### src/rtl/wb_port_arbiter.sv
// Register-file write-port arbiter: the pipeline writeback has priority, and
// long-latency aux results wait in a 2-entry FIFO with a starvation override.
module wb_port_arbiter #(
  parameter int STARVE_LIMIT = 4,
  parameter int ZERO_REG     = 31
) (
  input  logic        clk,
  input  logic        rst,
  input  logic        pipe_we,
  input  logic [4:0]  pipe_reg,
  input  logic [63:0] pipe_data,
  input  logic        aux_valid,
  input  logic [4:0]  aux_reg,
  input  logic [63:0] aux_data,
  output logic        aux_ready,
  output logic        stall_pipe,
  output logic        rf_we,
  output logic [4:0]  rf_waddr,
  output logic [63:0] rf_wdata
);

  localparam int CNT_W = (STARVE_LIMIT < 1) ? 1 : $clog2(STARVE_LIMIT + 1);
  localparam logic [CNT_W-1:0] LIMIT = CNT_W'(STARVE_LIMIT);
  localparam logic [4:0]       ZREG  = 5'(ZERO_REG);

  typedef enum logic {ST_PIPE, ST_FORCE} state_t;

  state_t           state_q, state_d;
  logic [1:0]       count_q, count_d;
  logic             rd_ptr_q, rd_ptr_d;
  logic             wr_ptr_q, wr_ptr_d;
  logic [4:0]       fifo_reg_q [2];
  logic [4:0]       fifo_reg_d [2];
  logic [63:0]      fifo_data_q [2];
  logic [63:0]      fifo_data_d [2];
  logic [CNT_W-1:0] starve_q, starve_d;
  logic [CNT_W-1:0] starve_inc;
  logic             rf_we_q, rf_we_d;
  logic [4:0]       rf_waddr_q, rf_waddr_d;
  logic [63:0]      rf_wdata_q, rf_wdata_d;

  logic        pipe_req;
  logic        fifo_ne;
  logic        push;
  logic        pop;
  logic        take_pipe;
  logic [4:0]  head_reg;
  logic [63:0] head_data;

  // aux_ready comes from the registered count only, so a full FIFO never
  // accepts in the same cycle it pops.
  assign aux_ready  = (count_q < 2'd2);
  assign stall_pipe = (state_q == ST_FORCE);
  assign rf_we      = rf_we_q;
  assign rf_waddr   = rf_waddr_q;
  assign rf_wdata   = rf_wdata_q;

  assign pipe_req   = pipe_we && (pipe_reg != ZREG);
  assign fifo_ne    = (count_q != 2'd0);
  assign push       = aux_valid && aux_ready;
  assign head_reg   = fifo_reg_q[rd_ptr_q];
  assign head_data  = fifo_data_q[rd_ptr_q];
  assign starve_inc = (starve_q == LIMIT) ? starve_q : starve_q + CNT_W'(1);

  always_ff @(posedge clk) begin
    if (rst) begin
      state_q <= ST_PIPE;
    end else begin
      state_q <= state_d;
    end
  end

  always_comb begin
    state_d = state_q;
    case (state_q)
      ST_PIPE:  if (pipe_req && fifo_ne && (starve_inc == LIMIT)) state_d = ST_FORCE;
      ST_FORCE: state_d = ST_PIPE;
      default:  state_d = ST_PIPE;
    endcase
  end

  always_comb begin
    take_pipe = 1'b0;
    pop       = 1'b0;
    starve_d  = '0;
    case (state_q)
      ST_PIPE: begin
        if (pipe_req) begin
          take_pipe = 1'b1;
          starve_d  = fifo_ne ? starve_inc : '0;
        end else begin
          pop = fifo_ne;
        end
      end
      ST_FORCE: pop = fifo_ne;
      default: ;
    endcase

    // A granted zero-register entry still consumes its slot but writes nothing.
    rf_we_d    = take_pipe || (pop && (head_reg != ZREG));
    rf_waddr_d = rf_waddr_q;
    rf_wdata_d = rf_wdata_q;
    if (take_pipe) begin
      rf_waddr_d = pipe_reg;
      rf_wdata_d = pipe_data;
    end else if (rf_we_d) begin
      rf_waddr_d = head_reg;
      rf_wdata_d = head_data;
    end

    count_d  = count_q + {1'b0, push} - {1'b0, pop};
    rd_ptr_d = rd_ptr_q ^ pop;
    wr_ptr_d = wr_ptr_q ^ push;
    fifo_reg_d  = fifo_reg_q;
    fifo_data_d = fifo_data_q;
    if (push) begin
      fifo_reg_d[wr_ptr_q]  = aux_reg;
      fifo_data_d[wr_ptr_q] = aux_data;
    end
  end

  always_ff @(posedge clk) begin
    if (rst) begin
      count_q    <= 2'd0;
      rd_ptr_q   <= 1'b0;
      wr_ptr_q   <= 1'b0;
      starve_q   <= '0;
      rf_we_q    <= 1'b0;
      rf_waddr_q <= 5'd0;
      rf_wdata_q <= 64'd0;
    end else begin
      count_q    <= count_d;
      rd_ptr_q   <= rd_ptr_d;
      wr_ptr_q   <= wr_ptr_d;
      starve_q   <= starve_d;
      rf_we_q    <= rf_we_d;
      rf_waddr_q <= rf_waddr_d;
      rf_wdata_q <= rf_wdata_d;
    end
  end

  // FIFO payload needs no reset: count and pointers decide what is live.
  always_ff @(posedge clk) begin
    fifo_reg_q  <= fifo_reg_d;
    fifo_data_q <= fifo_data_d;
  end

endmodule

### config.mk
export PLATFORM = asap7
export DESIGN_NAME = wb_port_arbiter
export DESIGN_NICKNAME = d
export VERILOG_FILES = /design/src/rtl/wb_port_arbiter.sv
export SDC_FILE = /design/constraint.sdc
export NUM_CORES = 1
export LEC_CHECK = 0
export BUFFER_PORTS_ARGS = -buffer_cell BUFx3_ASAP7_75t_R
export CORE_MARGIN = 1
export CORE_UTILIZATION = 56
export CORNER = TC
export DETAILED_ROUTE_END_ITERATION = 10
export GPL_ROUTABILITY_DRIVEN = 0
export PLACE_DENSITY = 0.9
export SKIP_LAST_GASP = 1
export SLEW_MARGIN = 0
export SYNTH_ARGS = -nofsm -noshare
export SYNTH_HDL_FRONTEND = slang
export SYNTH_SLANG_ARGS = --single-unit
### constraint.sdc
# times in ps, capacitances in fF
create_clock -name clk -period 330 [get_ports clk]
set_input_delay 0 -clock clk [delete_from_list [all_inputs] [get_ports clk]]
set_output_delay 0 -clock clk [all_outputs]
set_load 10 [all_outputs]
### asap7_excerpts/config.mk
# Excerpt of asap7/config.mk
# A value set with ?= is a default, which the design's own settings replace.
export DONT_USE_CELLS          = *x1p*_ASAP7* *xp*_ASAP7*
export DONT_USE_CELLS          += SDF* ICG*
export IO_PLACER_H             ?= M4
export IO_PLACER_V             ?= M5
export PLACE_DENSITY ?= 0.60
export MIN_ROUTING_LAYER       ?= M2
export MIN_CLK_ROUTING_LAYER   ?= M4
export MAX_ROUTING_LAYER       ?= M7
### asap7_excerpts/tech.lef
# Excerpt of asap7/lef/asap7_tech_1x_201209.lef
LAYER M1
  TYPE ROUTING ;
  DIRECTION VERTICAL ;
  PITCH 0.036 ;
  WIDTH 0.018 ;
END M1
LAYER M2
  TYPE ROUTING ;
  DIRECTION HORIZONTAL ;
  WIDTH 0.018 ;
  PITCH 0.045 0.036 ;
END M2
LAYER M3
  TYPE ROUTING ;
  DIRECTION VERTICAL ;
  PITCH 0.036 ;
  WIDTH 0.018 ;
END M3
LAYER M4
  TYPE ROUTING ;
  DIRECTION HORIZONTAL ;
  PITCH 0.048 ;
  WIDTH 0.024 ;
END M4
LAYER M5
  TYPE ROUTING ;
  DIRECTION VERTICAL ;
  PITCH 0.048 ;
  WIDTH 0.024 ;
END M5
LAYER M6
  TYPE ROUTING ;
  DIRECTION HORIZONTAL ;
  PITCH 0.064 ;
  WIDTH 0.032 ;
END M6
LAYER M7
  TYPE ROUTING ;
  DIRECTION VERTICAL ;
  PITCH 0.064 ;
  WIDTH 0.032 ;
  TYPE ROUTING ;
  DIRECTION VERTICAL ;
END M7
# Excerpt of asap7/lef/asap7sc7p5t_28_R_1x_220121a.lef
SITE asap7sc7p5t
  CLASS CORE ;
  SIZE 0.054 BY 0.270 ;
END asap7sc7p5t
### asap7_excerpts/setRC.tcl
# Excerpt of asap7/setRC.tcl
# Resistance in kohm and capacitance in fF, per um of wire. Final timing uses extracted values instead.
set_layer_rc -layer M2 -resistance 4.62311E-02 -capacitance 1.84542E-01
set_layer_rc -layer M3 -resistance 3.63251E-02 -capacitance 1.53955E-01
set_layer_rc -layer M4 -resistance 2.03083E-02 -capacitance 1.89434E-01
set_layer_rc -layer M5 -resistance 1.93005E-02 -capacitance 1.71593E-01
set_layer_rc -layer M6 -resistance 1.18619E-02 -capacitance 1.76146E-01
set_layer_rc -layer M7 -resistance 1.25311E-02 -capacitance 1.47030E-01
set_wire_rc -signal -resistance 3.23151E-02 -capacitance 1.73323E-01
set_wire_rc -clock -resistance 5.13971E-02 -capacitance 1.44549E-01
### asap7_excerpts/cells.lib
/* Excerpt of the cell library that the flow read, with its values unchanged. Cells: for some kinds
   of gate, the type with the most instances after synthesis (run 1). It also covers part of the
   worst setup path after synthesis (run 1). Some of that path's arcs have their delay table, with
   only the index points near the path's slews and loads. All files have the units and conditions of
   the first. Other cells, attributes and tables are omitted. */
/* asap7/lib/NLDM/asap7sc7p5t_AO_RVT_TT_nldm_211120.lib.gz */
library (asap7sc7p5t_AO_RVT_TT_nldm_211120) {
  delay_model : table_lookup;
  capacitive_load_unit (1,ff);
  leakage_power_unit : "1pW";
  time_unit : "1ps";
  voltage_unit : "1V";
  nom_temperature : 25;
  nom_voltage : 0.7;
  operating_conditions (PVT_0P7V_25C) {
    process : 1;
    temperature : 25;
    voltage : 0.7;
  }
  cell (AO21x1_ASAP7_75t_R) {
    area : 0.08748;
    leakage_power () {
      value : 121.333;
    }
    pin (Y) {
      direction : output;
      function : "(A1 * A2) + (B)";
    }
    pin (A1) {
      direction : input;
      capacitance : 0.556025;
    }
    pin (A2) {
      direction : input;
      capacitance : 0.57002;
    }
    pin (B) {
      direction : input;
      capacitance : 0.570737;
    }
  }
}
/* asap7/lib/NLDM/asap7sc7p5t_INVBUF_RVT_TT_nldm_220122.lib.gz */
library (asap7sc7p5t_INVBUF_RVT_TT_nldm_211120) {
  lu_table_template (delay_template_7x7_x1) {
    variable_1 : input_net_transition;
    variable_2 : total_output_net_capacitance;
  }
  cell (BUFx2_ASAP7_75t_R) {
    area : 0.0729;
    pin (Y) {
      direction : output;
      function : "A";
      timing () {
        related_pin : "A";
        timing_sense : positive_unate;
        timing_type : combinational;
        cell_fall (delay_template_7x7_x1) {
          index_1 ("10, 20, 40, 80");
          index_2 ("1.44, 2.88, 5.76, 11.52");
          values ( \
            "20.1543, 23.2247, 28.4881, 38.1668", \
            "23.8343, 26.8191, 32.0155, 41.7962", \
            "30.2713, 33.4216, 38.7057, 48.4234", \
            "39.1506, 42.5447, 48.1008, 57.9234" \
          );
        }
      }
    }
    pin (A) {
      direction : input;
      capacitance : 0.534279;
    }
  }
}
/* asap7/lib/NLDM/asap7sc7p5t_SEQ_RVT_TT_nldm_220123.lib */
library (asap7sc7p5t_SEQ_RVT_TT_nldm_220123) {
  lu_table_template (delay_template_7x7) {
    variable_1 : input_net_transition;
    variable_2 : total_output_net_capacitance;
  }
  cell (DFFHQNx1_ASAP7_75t_R) {
    area : 0.2916;
    leakage_power () {
      value : 229.737;
    }
    pin (QN) {
      direction : output;
      function : "IQN";
      timing () {
        related_pin : "CLK";
        timing_sense : non_unate;
        timing_type : rising_edge;
        cell_fall (delay_template_7x7) {
          index_1 ("5, 10");
          index_2 ("11.52, 23.04");
          values ( \
            "92.0028, 130.155", \
            "93.7363, 131.906" \
          );
        }
      }
    }
    pin (CLK) {
      direction : input;
      capacitance : 0.474736;
    }
    pin (D) {
      direction : input;
      capacitance : 0.558822;
    }
    ff (IQN,IQNN) {
      clocked_on : "CLK";
      next_state : "!D";
    }
  }
}
/* asap7/lib/NLDM/asap7sc7p5t_SIMPLE_RVT_TT_nldm_211120.lib.gz */
library (asap7sc7p5t_SIMPLE_RVT_TT_nldm_211120) {
  lu_table_template (delay_template_7x7_x1) {
    variable_1 : input_net_transition;
    variable_2 : total_output_net_capacitance;
  }
  cell (AND2x2_ASAP7_75t_R) {
    area : 0.08748;
    pin (Y) {
      direction : output;
      function : "(A * B)";
      timing () {
        related_pin : "B";
        timing_sense : positive_unate;
        timing_type : combinational;
        cell_fall (delay_template_7x7_x1) {
          index_1 ("5, 10, 20, 40");
          index_2 ("1.44, 2.88");
          values ( \
            "19.0076, 22.1021", \
            "20.6979, 23.8095", \
            "24.3725, 27.4639", \
            "30.8326, 34.0313" \
          );
        }
      }
    }
    pin (A) {
      direction : input;
      capacitance : 0.483326;
    }
    pin (B) {
      direction : input;
      capacitance : 0.526322;
    }
  }
  cell (NOR2x1_ASAP7_75t_R) {
    area : 0.08748;
    leakage_power () {
      value : 82.0628;
    }
    pin (Y) {
      direction : output;
      function : "(!A * !B)";
      timing () {
        related_pin : "B";
        timing_sense : negative_unate;
        timing_type : combinational;
        cell_rise (delay_template_7x7_x1) {
          index_1 ("20, 40, 80");
          index_2 ("0.72, 1.44");
          values ( \
            "12.2779, 15.8252", \
            "15.6756, 20.4139", \
            "19.9003, 26.358" \
          );
        }
      }
    }
    pin (A) {
      direction : input;
      capacitance : 1.00136;
    }
    pin (B) {
      direction : input;
      capacitance : 1.01718;
    }
  }
}
[Cells and area after synthesis (run 1), for the excerpt's cell types]
Cells by type
  NOR2x1: count 283, total area 24.757 um^2
  AO21x1: count 278, total area 24.319 um^2
  DFFHQNx1: count 216, total area 62.986 um^2
  BUFx2: count 67, total area 4.884 um^2
  AND2x2: count 4, total area 0.350 um^2
  other types (13): count 326, total area 25.398 um^2
  all cells: count 1174, total area 142.694 um^2

[Slew, load and delay along the worst setup path after synthesis (run 1)]
Ideal clock, no wire load.
Start of the path
  path kind: register to register
  launch clock arrival: 0.0 ps
Arcs
  DFFHQNx1: timing arc CLK -> QN, edge in and out rise -> fall, input slew 0.0 ps, load capacitance 13.10 fF, cell delay 95.5 ps
  AND2x2: timing arc A -> Y, edge in and out fall -> fall, input slew 99.0 ps, load capacitance 2.79 fF, cell delay 48.6 ps
  AND2x2: timing arc B -> Y, edge in and out fall -> fall, input slew 17.3 ps, load capacitance 1.60 fF, cell delay 23.7 ps
  BUFx2: timing arc A -> Y, edge in and out fall -> fall, input slew 10.5 ps, load capacitance 5.34 fF, cell delay 27.9 ps
  BUFx2: timing arc A -> Y, edge in and out fall -> fall, input slew 22.3 ps, load capacitance 10.15 fF, cell delay 40.2 ps
  NOR2x1: timing arc B -> Y, edge in and out fall -> rise, input slew 38.1 ps, load capacitance 0.56 fF, cell delay 14.3 ps
  AO21x1: timing arc B -> Y, edge in and out rise -> rise, input slew 17.2 ps, load capacitance 0.56 fF, cell delay 17.0 ps
At the end point
  arrival time: 267.4 ps
  required time: 310.0 ps
  slack: 42.6 ps

==> results.cfg, run 1 <==
[place]
hpwl_mm = 1.892
port_buffers = 213
dp_cells = 1437
placed_area_um2 = 160.0
dp_worst_setup_slack_ps = 43.63

[outcome]
violations = hold timing
status = finished with violations

[routing]
dr_wl_m3_mm = 2.476
routedWlPerCell_um = 2.099
wl_m4_um = 406
dr.pass1.iters = 4
drtAntennaViolNets = 0
vias = 14090
drt_iter0_markers = 296
vias_per_cell = 6.607
wl_m2_mm = 1.332
routed_wl_mm = 4.477
drc = 0

[layout]
utilization = 0.8559
most-common-layout-cells = 664 x BUFx2, 283 x NOR2x1, 277 x AO21x1
fin_nets = 2144
drive_gt1_frac = 0.5354
final_area_um2 = 213.5
area_growth_pct = 49.64
num_antenna_cells = 0
num-fill-cells = 823
fin_cells = 2133
final_common_cell = BUFx2

[floorplanning]
coreArea_um2 = 249.5
die_w_um = 17.96
core.rowCount = 58
start_util = 0.5720
die_h_um = 17.96
ios = 214
die_area_um2 = 322.6

[logic_synthesis]
syn_inst = 1174
synth_area_um2 = 142.7
synth_compound_area_frac = 0.2786
yosysSeqAreaShare = 0.4414
ys_seq_elements = 216
yosys.area_share.xor_xnor = 0.003372
synthAdderAreaFrac = 0
syn_area_per_cell_um2 = 0.1215
syn_nets = 1316
synth_comb_area_leader = compound AO/OA/AOI/OAI gates
ys_types = 18
yosys_warnings = 1
yosys.area_share.simple = 0.1816

[sta]
finalSetupViolCount = 0
worst_slack_ps = 5.091
period_minus_slack_ps = 324.9
tns_ps = 0
post-route-period-util = 0.9846
clock_skew_ps = 6.848
relSlewSlack = 0.3839
whs_ps = -54.81
hold_viol_final = 35
slew_violations = 0
worst_slew_pin_slew_ps = 197.1
clock.fmax_mhz = 3078
rsz0062_at_grt = false

[clocking]
cts-root-buf = BUFx4
cts_max_level = 1
cts.sinks = 216
clk_path_buf_depth = 3
worstSkewPairLatency_ps = 95
numCtsBuffers = 25
cts_setup_buffers = 0
cts_tree = done
cts.clk_slew.worst_paths_ps = 16

[pwr]
irDropWorstVdd_uv = 6298
p_per_area_mw_per_mm2 = 11660
power.leakage_nw = 186.3

[global_routing]
track_usage = 0.1213
grt_pass1_vias = 11300
grt_pass1_wl_mm = 5.254
grt_max_degree = 85
overflow = 0

[critical_path]
crit_path_start_kind = register
crit_path_end_kind = register
crit_type = register to register
critPathArrivalTime_ps = 412
cp_max_fo = 53
crit_required_ps = 417

[min_path]
hp-class = input port to register

[job]
max-cap-violations = 0
-- timing repair --
action,4_1_cts,5_1_grt
gates resized for setup,0,0
hold buffers,298,356
endpoints found under the hold margin,216,124
setup endpoints to repair,0,0
-- path summary, 6_finish.rpt --
| check | cells after the start | slack, ps | from | endpoint |
|---|---|---|---|---|
| max | 6 | 5 | rd_ptr_q | rf_wdata[4] |
| min reg2reg | 1 | 69 | starve_q[2] | starve_q[0] |
| max reg2reg | 6 | 5 | rd_ptr_q | rf_wdata[4] |
| min | 3 | -55 | pipe_reg[2] | rf_waddr[2] |
-- final cells by class --
| type | instances | area, um2 | share of cell area |
|---|---|---|---|
| Multi-Input combinational cell | 727 | 66.16 | 0.3099 |
| Clock buffer | 42 | 5.876 | 0.02752 |
| Inverter | 147 | 6.444 | 0.03018 |
| Tap cell | 116 | 3.383 | 0.01584 |
| Timing Repair Buffer | 885 | 68.64 | 0.3215 |
| Sequential cell | 216 | 63.01 | 0.2951 |
-- cell usage after synthesis, drive strengths merged --
cell	number	area [um2]
BUF	84	7.130
OA211	2	0.2333
AND2	4	0.3499
AND4	1	0.1021
AOI21	3	0.3499
AND3	4	0.3499
OR3	3	0.2624
NAND2	1	0.08748
AO21	278	24.32
INV	147	6.430
AO32	2	0.2333
XNOR2	3	0.4811
NOR2	283	24.76
DFFHQN	216	62.99
OA21	141	14.39
OAI21	2	0.2333
-- critical path, cell delays in order, from the launching register on --
cell and delay [ps]:
DFFHQNx3 79, BUFx3 70, NOR2x1 40, AO21x1 30, AO21x1 21, OA21x2 24
BUFx2 18
-- where the power goes --
part	internal, mW	switching (mW)	leakage (nW)
Combinational	0.423	0.377	129
Sequential	0.971	0.115	49.5
Clock	0.323	0.279	7.59
Total	1.72	0.772	186
-- state kept, by name, summed over array words and instances (netlist names) --
register / flops
rf_waddr: 5
rf_wdata: 64
fifo_reg_q: 10
count_q: 2
wr_ptr_q: 1
fifo_data_q: 128
stall_pipe: 1
rf_we: 1
rd_ptr_q: 1
starve_q: 3
-- routing by layer --
metal | vias up | track usage | share of wire
M7 | - | 0 | 0.00067
M2 | 7370 | 0.2530 | 0.30
M3 | 1069 | 0.2699 | 0.55
M6 | 2 | 0 | 0
M1 | 5403 | - | -
M4 | 247 | 0.02851 | 0.091
M5 | 2 | 0.03548 | 0.057
-- through the flow --
stage | total power [mW] | hold slack [ps]
after floorplan | 1.575 | -2.756
after global placement | 1.670 | 16.29
after detailed placement | 1.679 | 16.59
after CTS | 2.337 | -75.62
after global routing | 2.536 | -59.37
final | 2.490 | -54.81
-- kinds of logic after synthesis --
kind of cell | count (synthesis)
AOI/OAI and AO/OA | 428
xor gates and xnor gates | 3
DFF | 216
buffers and inverters | 231
and+or+nand+nor | 296
(Power assumes the default switching activity.)
==> run 2, diff against run 1 <==
--- a/config.mk
+++ b/config.mk
@@ -7,11 +7,12 @@
 export LEC_CHECK = 0
 export BUFFER_PORTS_ARGS = -buffer_cell BUFx3_ASAP7_75t_R
 export CORE_MARGIN = 1
-export CORE_UTILIZATION = 56
+export CORE_UTILIZATION = 51
 export CORNER = TC
+export CTS_BUF_LIST = BUFx8_ASAP7_75t_R BUFx16f_ASAP7_75t_R
 export DETAILED_ROUTE_END_ITERATION = 10
 export GPL_ROUTABILITY_DRIVEN = 0
-export PLACE_DENSITY = 0.9
+export PLACE_DENSITY = 0.86
 export SKIP_LAST_GASP = 1
 export SLEW_MARGIN = 0
 export SYNTH_ARGS = -nofsm -noshare
==> constraint.sdc (replaced) <==
# times in ps, capacitances in fF
create_clock -name clk -period 275 [get_ports clk]
set_input_delay 0 -clock clk [delete_from_list [all_inputs] [get_ports clk]]
set_output_delay 0 -clock clk [all_outputs]
set_load 10 [all_outputs]
==> run 2 against run 1 <==
Effect of this change: the flow finishes with violations (setup timing); final cell count shrank 3.4%; first-iteration DRC count shrank 4.7%; via count shrank 4.9%; setup slack lost 15 ps; flip-flop and latch count is the same; power grew 19%; critical path depth grew 2; wire length shrank 5.8%; combinational power grew 18%; clock skew shrank 2.0 ps; design area shrank 1.5%.
==> results.cfg, run 2 (synthesis gave the netlist of run 1 again) <==
[outcome]
status = finished with violations
violations = setup timing

[routing]
drt_iter0_markers = 282
routed_wl_mm = 4.217
drtAntennaViolNets = 0
vias_per_cell = 6.503
routedWlPerCell_um = 2.046
drc = 0
wl_m4_um = 431
wl_m2_mm = 1.284
dr.pass1.iters = 4
dr_wl_m3_mm = 2.225
vias = 13400

[sta]
clock_skew_ps = 4.851
finalSetupViolCount = 63
rsz0062_at_grt = true
worst_slew_pin_slew_ps = 142.3
period_minus_slack_ps = 284.6
relSlewSlack = 0.5554
hold_viol_final = 0
post-route-period-util = 1.035
worst_slack_ps = -9.600
slew_violations = 0
clock.fmax_mhz = 3514

[place]
hpwl_mm = 1.925
port_buffers = 213
placed_area_um2 = 160.5

[layout]
regArea_um2 = 63.03
drive_gt1_frac = 0.5121
fin_nets = 2066
utilization = 0.7653
multi_input_area_um2 = 66.22
num_antenna_cells = 0
final_common_cell = BUFx2
final_area_um2 = 210.3
area_growth_pct = 47.39
largest_reg_flops = 128
regMostFlops = fifo_data_q
most-common-layout-cells = 559 x BUFx2, 282 x NOR2x1, 277 x AO21x1
num-fill-cells = 1035

[floorplanning]
core.rowCount = 61
die_w_um = 18.73
coreArea_um2 = 274.8
die_area_um2 = 350.7
die_h_um = 18.73
ios = 214
start_util = 0.5192

[critical_path]
critPathArrivalTime_ps = 353
critPathTopFamily = compound AO/OA/AOI/OAI gates
cp_max_fo = 11
crit_type = register to register
crit_path_start_kind = register
worstPathCellList = NOR2x1, AO32x1, AOI21x1, BUFx6f, BUFx12f, BUFx6f, AO21x1, OA21x2
crit_required_ps = 343
crit_path_max_incr_delay_ps = 79
crit_buf_inv = 3
cp_slowest_cell = DFFHQNx3
crit_path_frequent_cell = BUFx6f
crit_path_end_kind = register

[pwr]
p_seq_frac = 0.438
power_frac_clock = 0.243
irDropWorstVdd_uv = 11450
p_per_area_mw_per_mm2 = 14100
p_int_mw = 2.061
power.switching_uw = 903.9
power_frac_comb = 0.319
power.leakage_nw = 185.4
switching_share = 0.3048

[clocking]
cts.clk_slew.worst_paths_ps = 15
clk_path_buf_depth = 3
cts.sinks = 216
cts_tree = done
worstSkewPairLatency_ps = 82
cts-root-buf = BUFx8
cts_max_level = 1
numCtsBuffers = 26

[global_routing]
track_usage = 0.1095
grt_pass1_wl_mm = 5.104
grt_max_degree = 60
grt_pass1_vias = 11120
overflow = 0

[min_path]
hp-class = input port to register

[job]
max-cap-violations = 0
run 2: timing repair:
action / CTS / global route
pin swaps: 1 / 5
setup buffers: 1 / 5
endpoints found under the hold margin: 214 / 98
setup endpoints to repair: 31 / 72
hold buffers: 300 / 259
gates cloned: 2 / 6
resized for setup: 2 / 22
run 2: metrics by stage:
| step | setup TNS (ps) | setup WS [ps] | power [mW] | hold WS, ps | std cells |
|---|---|---|---|---|---|
| after global placement | 0 | 0.9611 | 2.007 | 17.21 | 1445 |
| after global routing | -616.7 | -16.44 | 3.031 | 3.062 | 2061 |
| final | -286.3 | -9.600 | 2.965 | 5.865 | 2061 |
| after detailed placement | -64.99 | -5.353 | 2.016 | 17.91 | 1445 |
| after floorplan | 0 | 3.503 | 1.890 | -2.756 | 1174 |
| after CTS | 0 | 5.337 | 2.831 | -60.45 | 1791 |
run 2: path summary, 6_finish.rpt:
kind / from / end / slack [ps] / cells past startpoint
min: pipe_reg[0] / starve_q[2] / 6 / 5
min reg2reg: fifo_data_q[67] / fifo_data_q[67] / 72 / 2
max reg2reg: rd_ptr_q / rf_wdata[49] / -10 / 8
max: rd_ptr_q / rf_wdata[49] / -10 / 8
run 2: layout make-up:
class,count,share of cell area
tap,122,0.01692
clock buffer,31,0.02579
multi-input combinational,727,0.3149
clock inverter,12,0.002842
inverter,147,0.03064
sequential,216,0.2997
timing repair buffer,806,0.3093
run 2: metal layers:
layer | track usage | vias to the layer above | share of wire
M1 | - | 5247 | -
M7 | 0.0008146 | - | 0
M2 | 0.2334 | 6932 | 0.30
M4 | 0.02325 | 232 | 0.10
M3 | 0.2341 | 992 | 0.53
M5 | 0.04145 | 0 | 0.065
M6 | 0.0003573 | 0 | 0
run 2: worst register-to-register path: cells and delay by family, from the launching register on:
family | cells | stage delay, ps
flops | 1 | 79
buf+inv | 3 | 72
compound gates | 4 | 98
simple gates | 1 | 24
run 2: power groups by stage:
stage | Clock (mW) | Combinational, mW | Sequential [mW]
floorplan | 0 | 0.582 | 1.31
global placement | 0 | 0.690 | 1.32
detailed placement | 0 | 0.697 | 1.32
CTS | 0.717 | 0.821 | 1.29
global route | 0.750 | 0.975 | 1.31
finish | 0.721 | 0.945 | 1.30
==> run 3, diff against run 2 <==
--- a/config.mk
+++ b/config.mk
@@ -12,7 +12,9 @@
 export CTS_BUF_LIST = BUFx8_ASAP7_75t_R BUFx16f_ASAP7_75t_R
 export DETAILED_ROUTE_END_ITERATION = 10
 export GPL_ROUTABILITY_DRIVEN = 0
+export GPL_TIMING_DRIVEN = 1
 export PLACE_DENSITY = 0.86
+export SKIP_CTS_REPAIR_TIMING = 1
 export SKIP_LAST_GASP = 1
 export SLEW_MARGIN = 0
 export SYNTH_ARGS = -nofsm -noshare
==> run 3 against run 2 <==
Effect of this change: the run ends with hold timing, setup timing unresolved; critical path depth shrank 2; wire length down 24%; largest cell class unchanged; via count down 15%; non-clock buffer count shrank 268; first-iteration DRC count fell by 31%; clock skew down 0.19 ps; clock-buffer cell count is the same; sequential power about the same; global-route usage shrank 1.6 points; critical endpoint is now rf_wdata[21]; setup slack got worse by 19 ps; die area unchanged; sequential share of layout area up 3.3 points.
==> results.cfg, run 3 (synthesis gave the netlist of run 1 again) <==
[layout]
largest_reg_flops = 128
fin_nets = 1798
final_common_cell = BUFx2
most-common-layout-cells = 300 x BUFx2, 282 x NOR2x1, 277 x AO21x1
utilization = 0.6896
regMostFlops = fifo_data_q
drive_gt1_frac = 0.4339
area_growth_pct = 32.81
num_antenna_cells = 0
num-fill-cells = 1267

[clocking]
clk_path_buf_depth = 3
cts_tree = done
cts-root-buf = BUFx8
cts.sinks = 216
cts.clk_slew.worst_paths_ps = 14
cts_max_level = 1
numCtsBuffers = 26
worstSkewPairLatency_ps = 82

[floorplanning]
die_h_um = 18.73
die_w_um = 18.73
core.rowCount = 61
die_area_um2 = 350.7
ios = 214
coreArea_um2 = 274.8
start_util = 0.5192

[global_routing]
overflow = 0
grt_pass1_wl_mm = 4.361
grt_pass1_vias = 9412
grt_max_degree = 96
track_usage = 0.09342

[place]
hpwl_mm = 1.925
dp_worst_setup_slack_ps = -5.353
port_buffers = 213

[sta]
post-route-period-util = 1.105
period_minus_slack_ps = 303.8
whs_ps = -57.61
clock_skew_ps = 4.660
slew_violations = 0
tns_ps = -564.4
clock.fmax_mhz = 3292
rsz0062_at_grt = true
hold_viol_final = 96
worst_slack_ps = -28.81
worst_slew_pin_slew_ps = 136.6
finalSetupViolCount = 44
relSlewSlack = 0.5732

[pwr]
irDropWorstVdd_uv = 9572
power.leakage_nw = 163.8
fin_total_pwr_mw = 2.834
p_per_area_mw_per_mm2 = 14950

[critical_path]
worstReg2RegStart = rd_ptr_q
cp_max_fo = 48
crit_type = register to register
reg2reg_slack_ps = -29
crit_required_ps = 349
crit_path_start_kind = register
startpoint = rd_ptr_q
crit_path_end_kind = register
critPathArrivalTime_ps = 378

[job]
max-cap-violations = 0

[routing]
wl_m2_mm = 1.132
vias = 11430
wl_m4_um = 280
drc = 0
drt_iter0_markers = 195
dr.pass1.iters = 4
dr_wl_m3_mm = 1.609
routedWlPerCell_um = 1.798
vias_per_cell = 6.375
dr.max_layer_used = M7
routed_wl_mm = 3.223
drtAntennaViolNets = 0

[outcome]
violations = hold timing, setup timing
status = finished with violations

[min_path]
hp-class = input port to register
hold_start = aux_reg[0]
[run 3: cell count changes in the layout (fill, tap and decap cells not counted)]
cell     previous run  this run
BUFx12f             6         1
BUFx5               1         0
BUFx16f             2         1
BUFx3             223       222
BUFx8              32        31
BUFx10              1         2
BUFx4f              1         0
BUFx2             559       300
[run 3: routing by layer]
layer / vias up / track usage
M1: 4711 / -
M6: 2 / 0
M2: 5887 / 0.2091
M7: - / 0
M5: 2 / 0.04062
M4: 192 / 0.02359
M3: 636 / 0.1853
[run 3: report_power, final]
group	switching, mW	leakage [nW]	total (mW)	internal [mW]
Clock	0.325	7.84	0.714	0.389
Combinational	0.394	106	0.825	0.431
Sequential	0.127	49.6	1.29	1.17
[run 3: per-stage QoR]
stage | std cells | hold slack (ps) | area, um2
floorplan | 1174 | -2.756 | 142.7
global placement | 1445 | 17.21 | 160.5
detailed placement | 1445 | 17.91 | 160.5
CTS | 1488 | -69.06 | 166.5
global route | 1793 | -61.78 | 189.5
finish | 1793 | -57.61 | 189.5
[run 3: cell type report]
cell class | instances | area (um2) | area share
clock buffers | 31 | 5.424 | 0.02862
clock inverters | 12 | 0.5978 | 0.003154
inverters | 147 | 6.444 | 0.03401
multi-input cells | 727 | 66.22 | 0.3494
flip-flops and latches | 216 | 63.03 | 0.3326
well taps | 122 | 3.558 | 0.01877
repair buffers | 538 | 44.24 | 0.2334
[run 3: worst paths after layout]
path                                         to  cells past startpoint
worst max-delay path               rf_wdata[21]                      6
worst min-delay path              fifo_reg_q[5]                      2
worst max register to register     rf_wdata[21]                      6
worst min register to register  fifo_data_q[73]                      2
[run 3: critical path, stage by stage (launching register included)]
cell and delay, ps:
DFFHQNx3 85, NOR2x1 19, AO32x1 31, AOI21x1 25
BUFx24 37, AO21x1 41, OA21x2 24
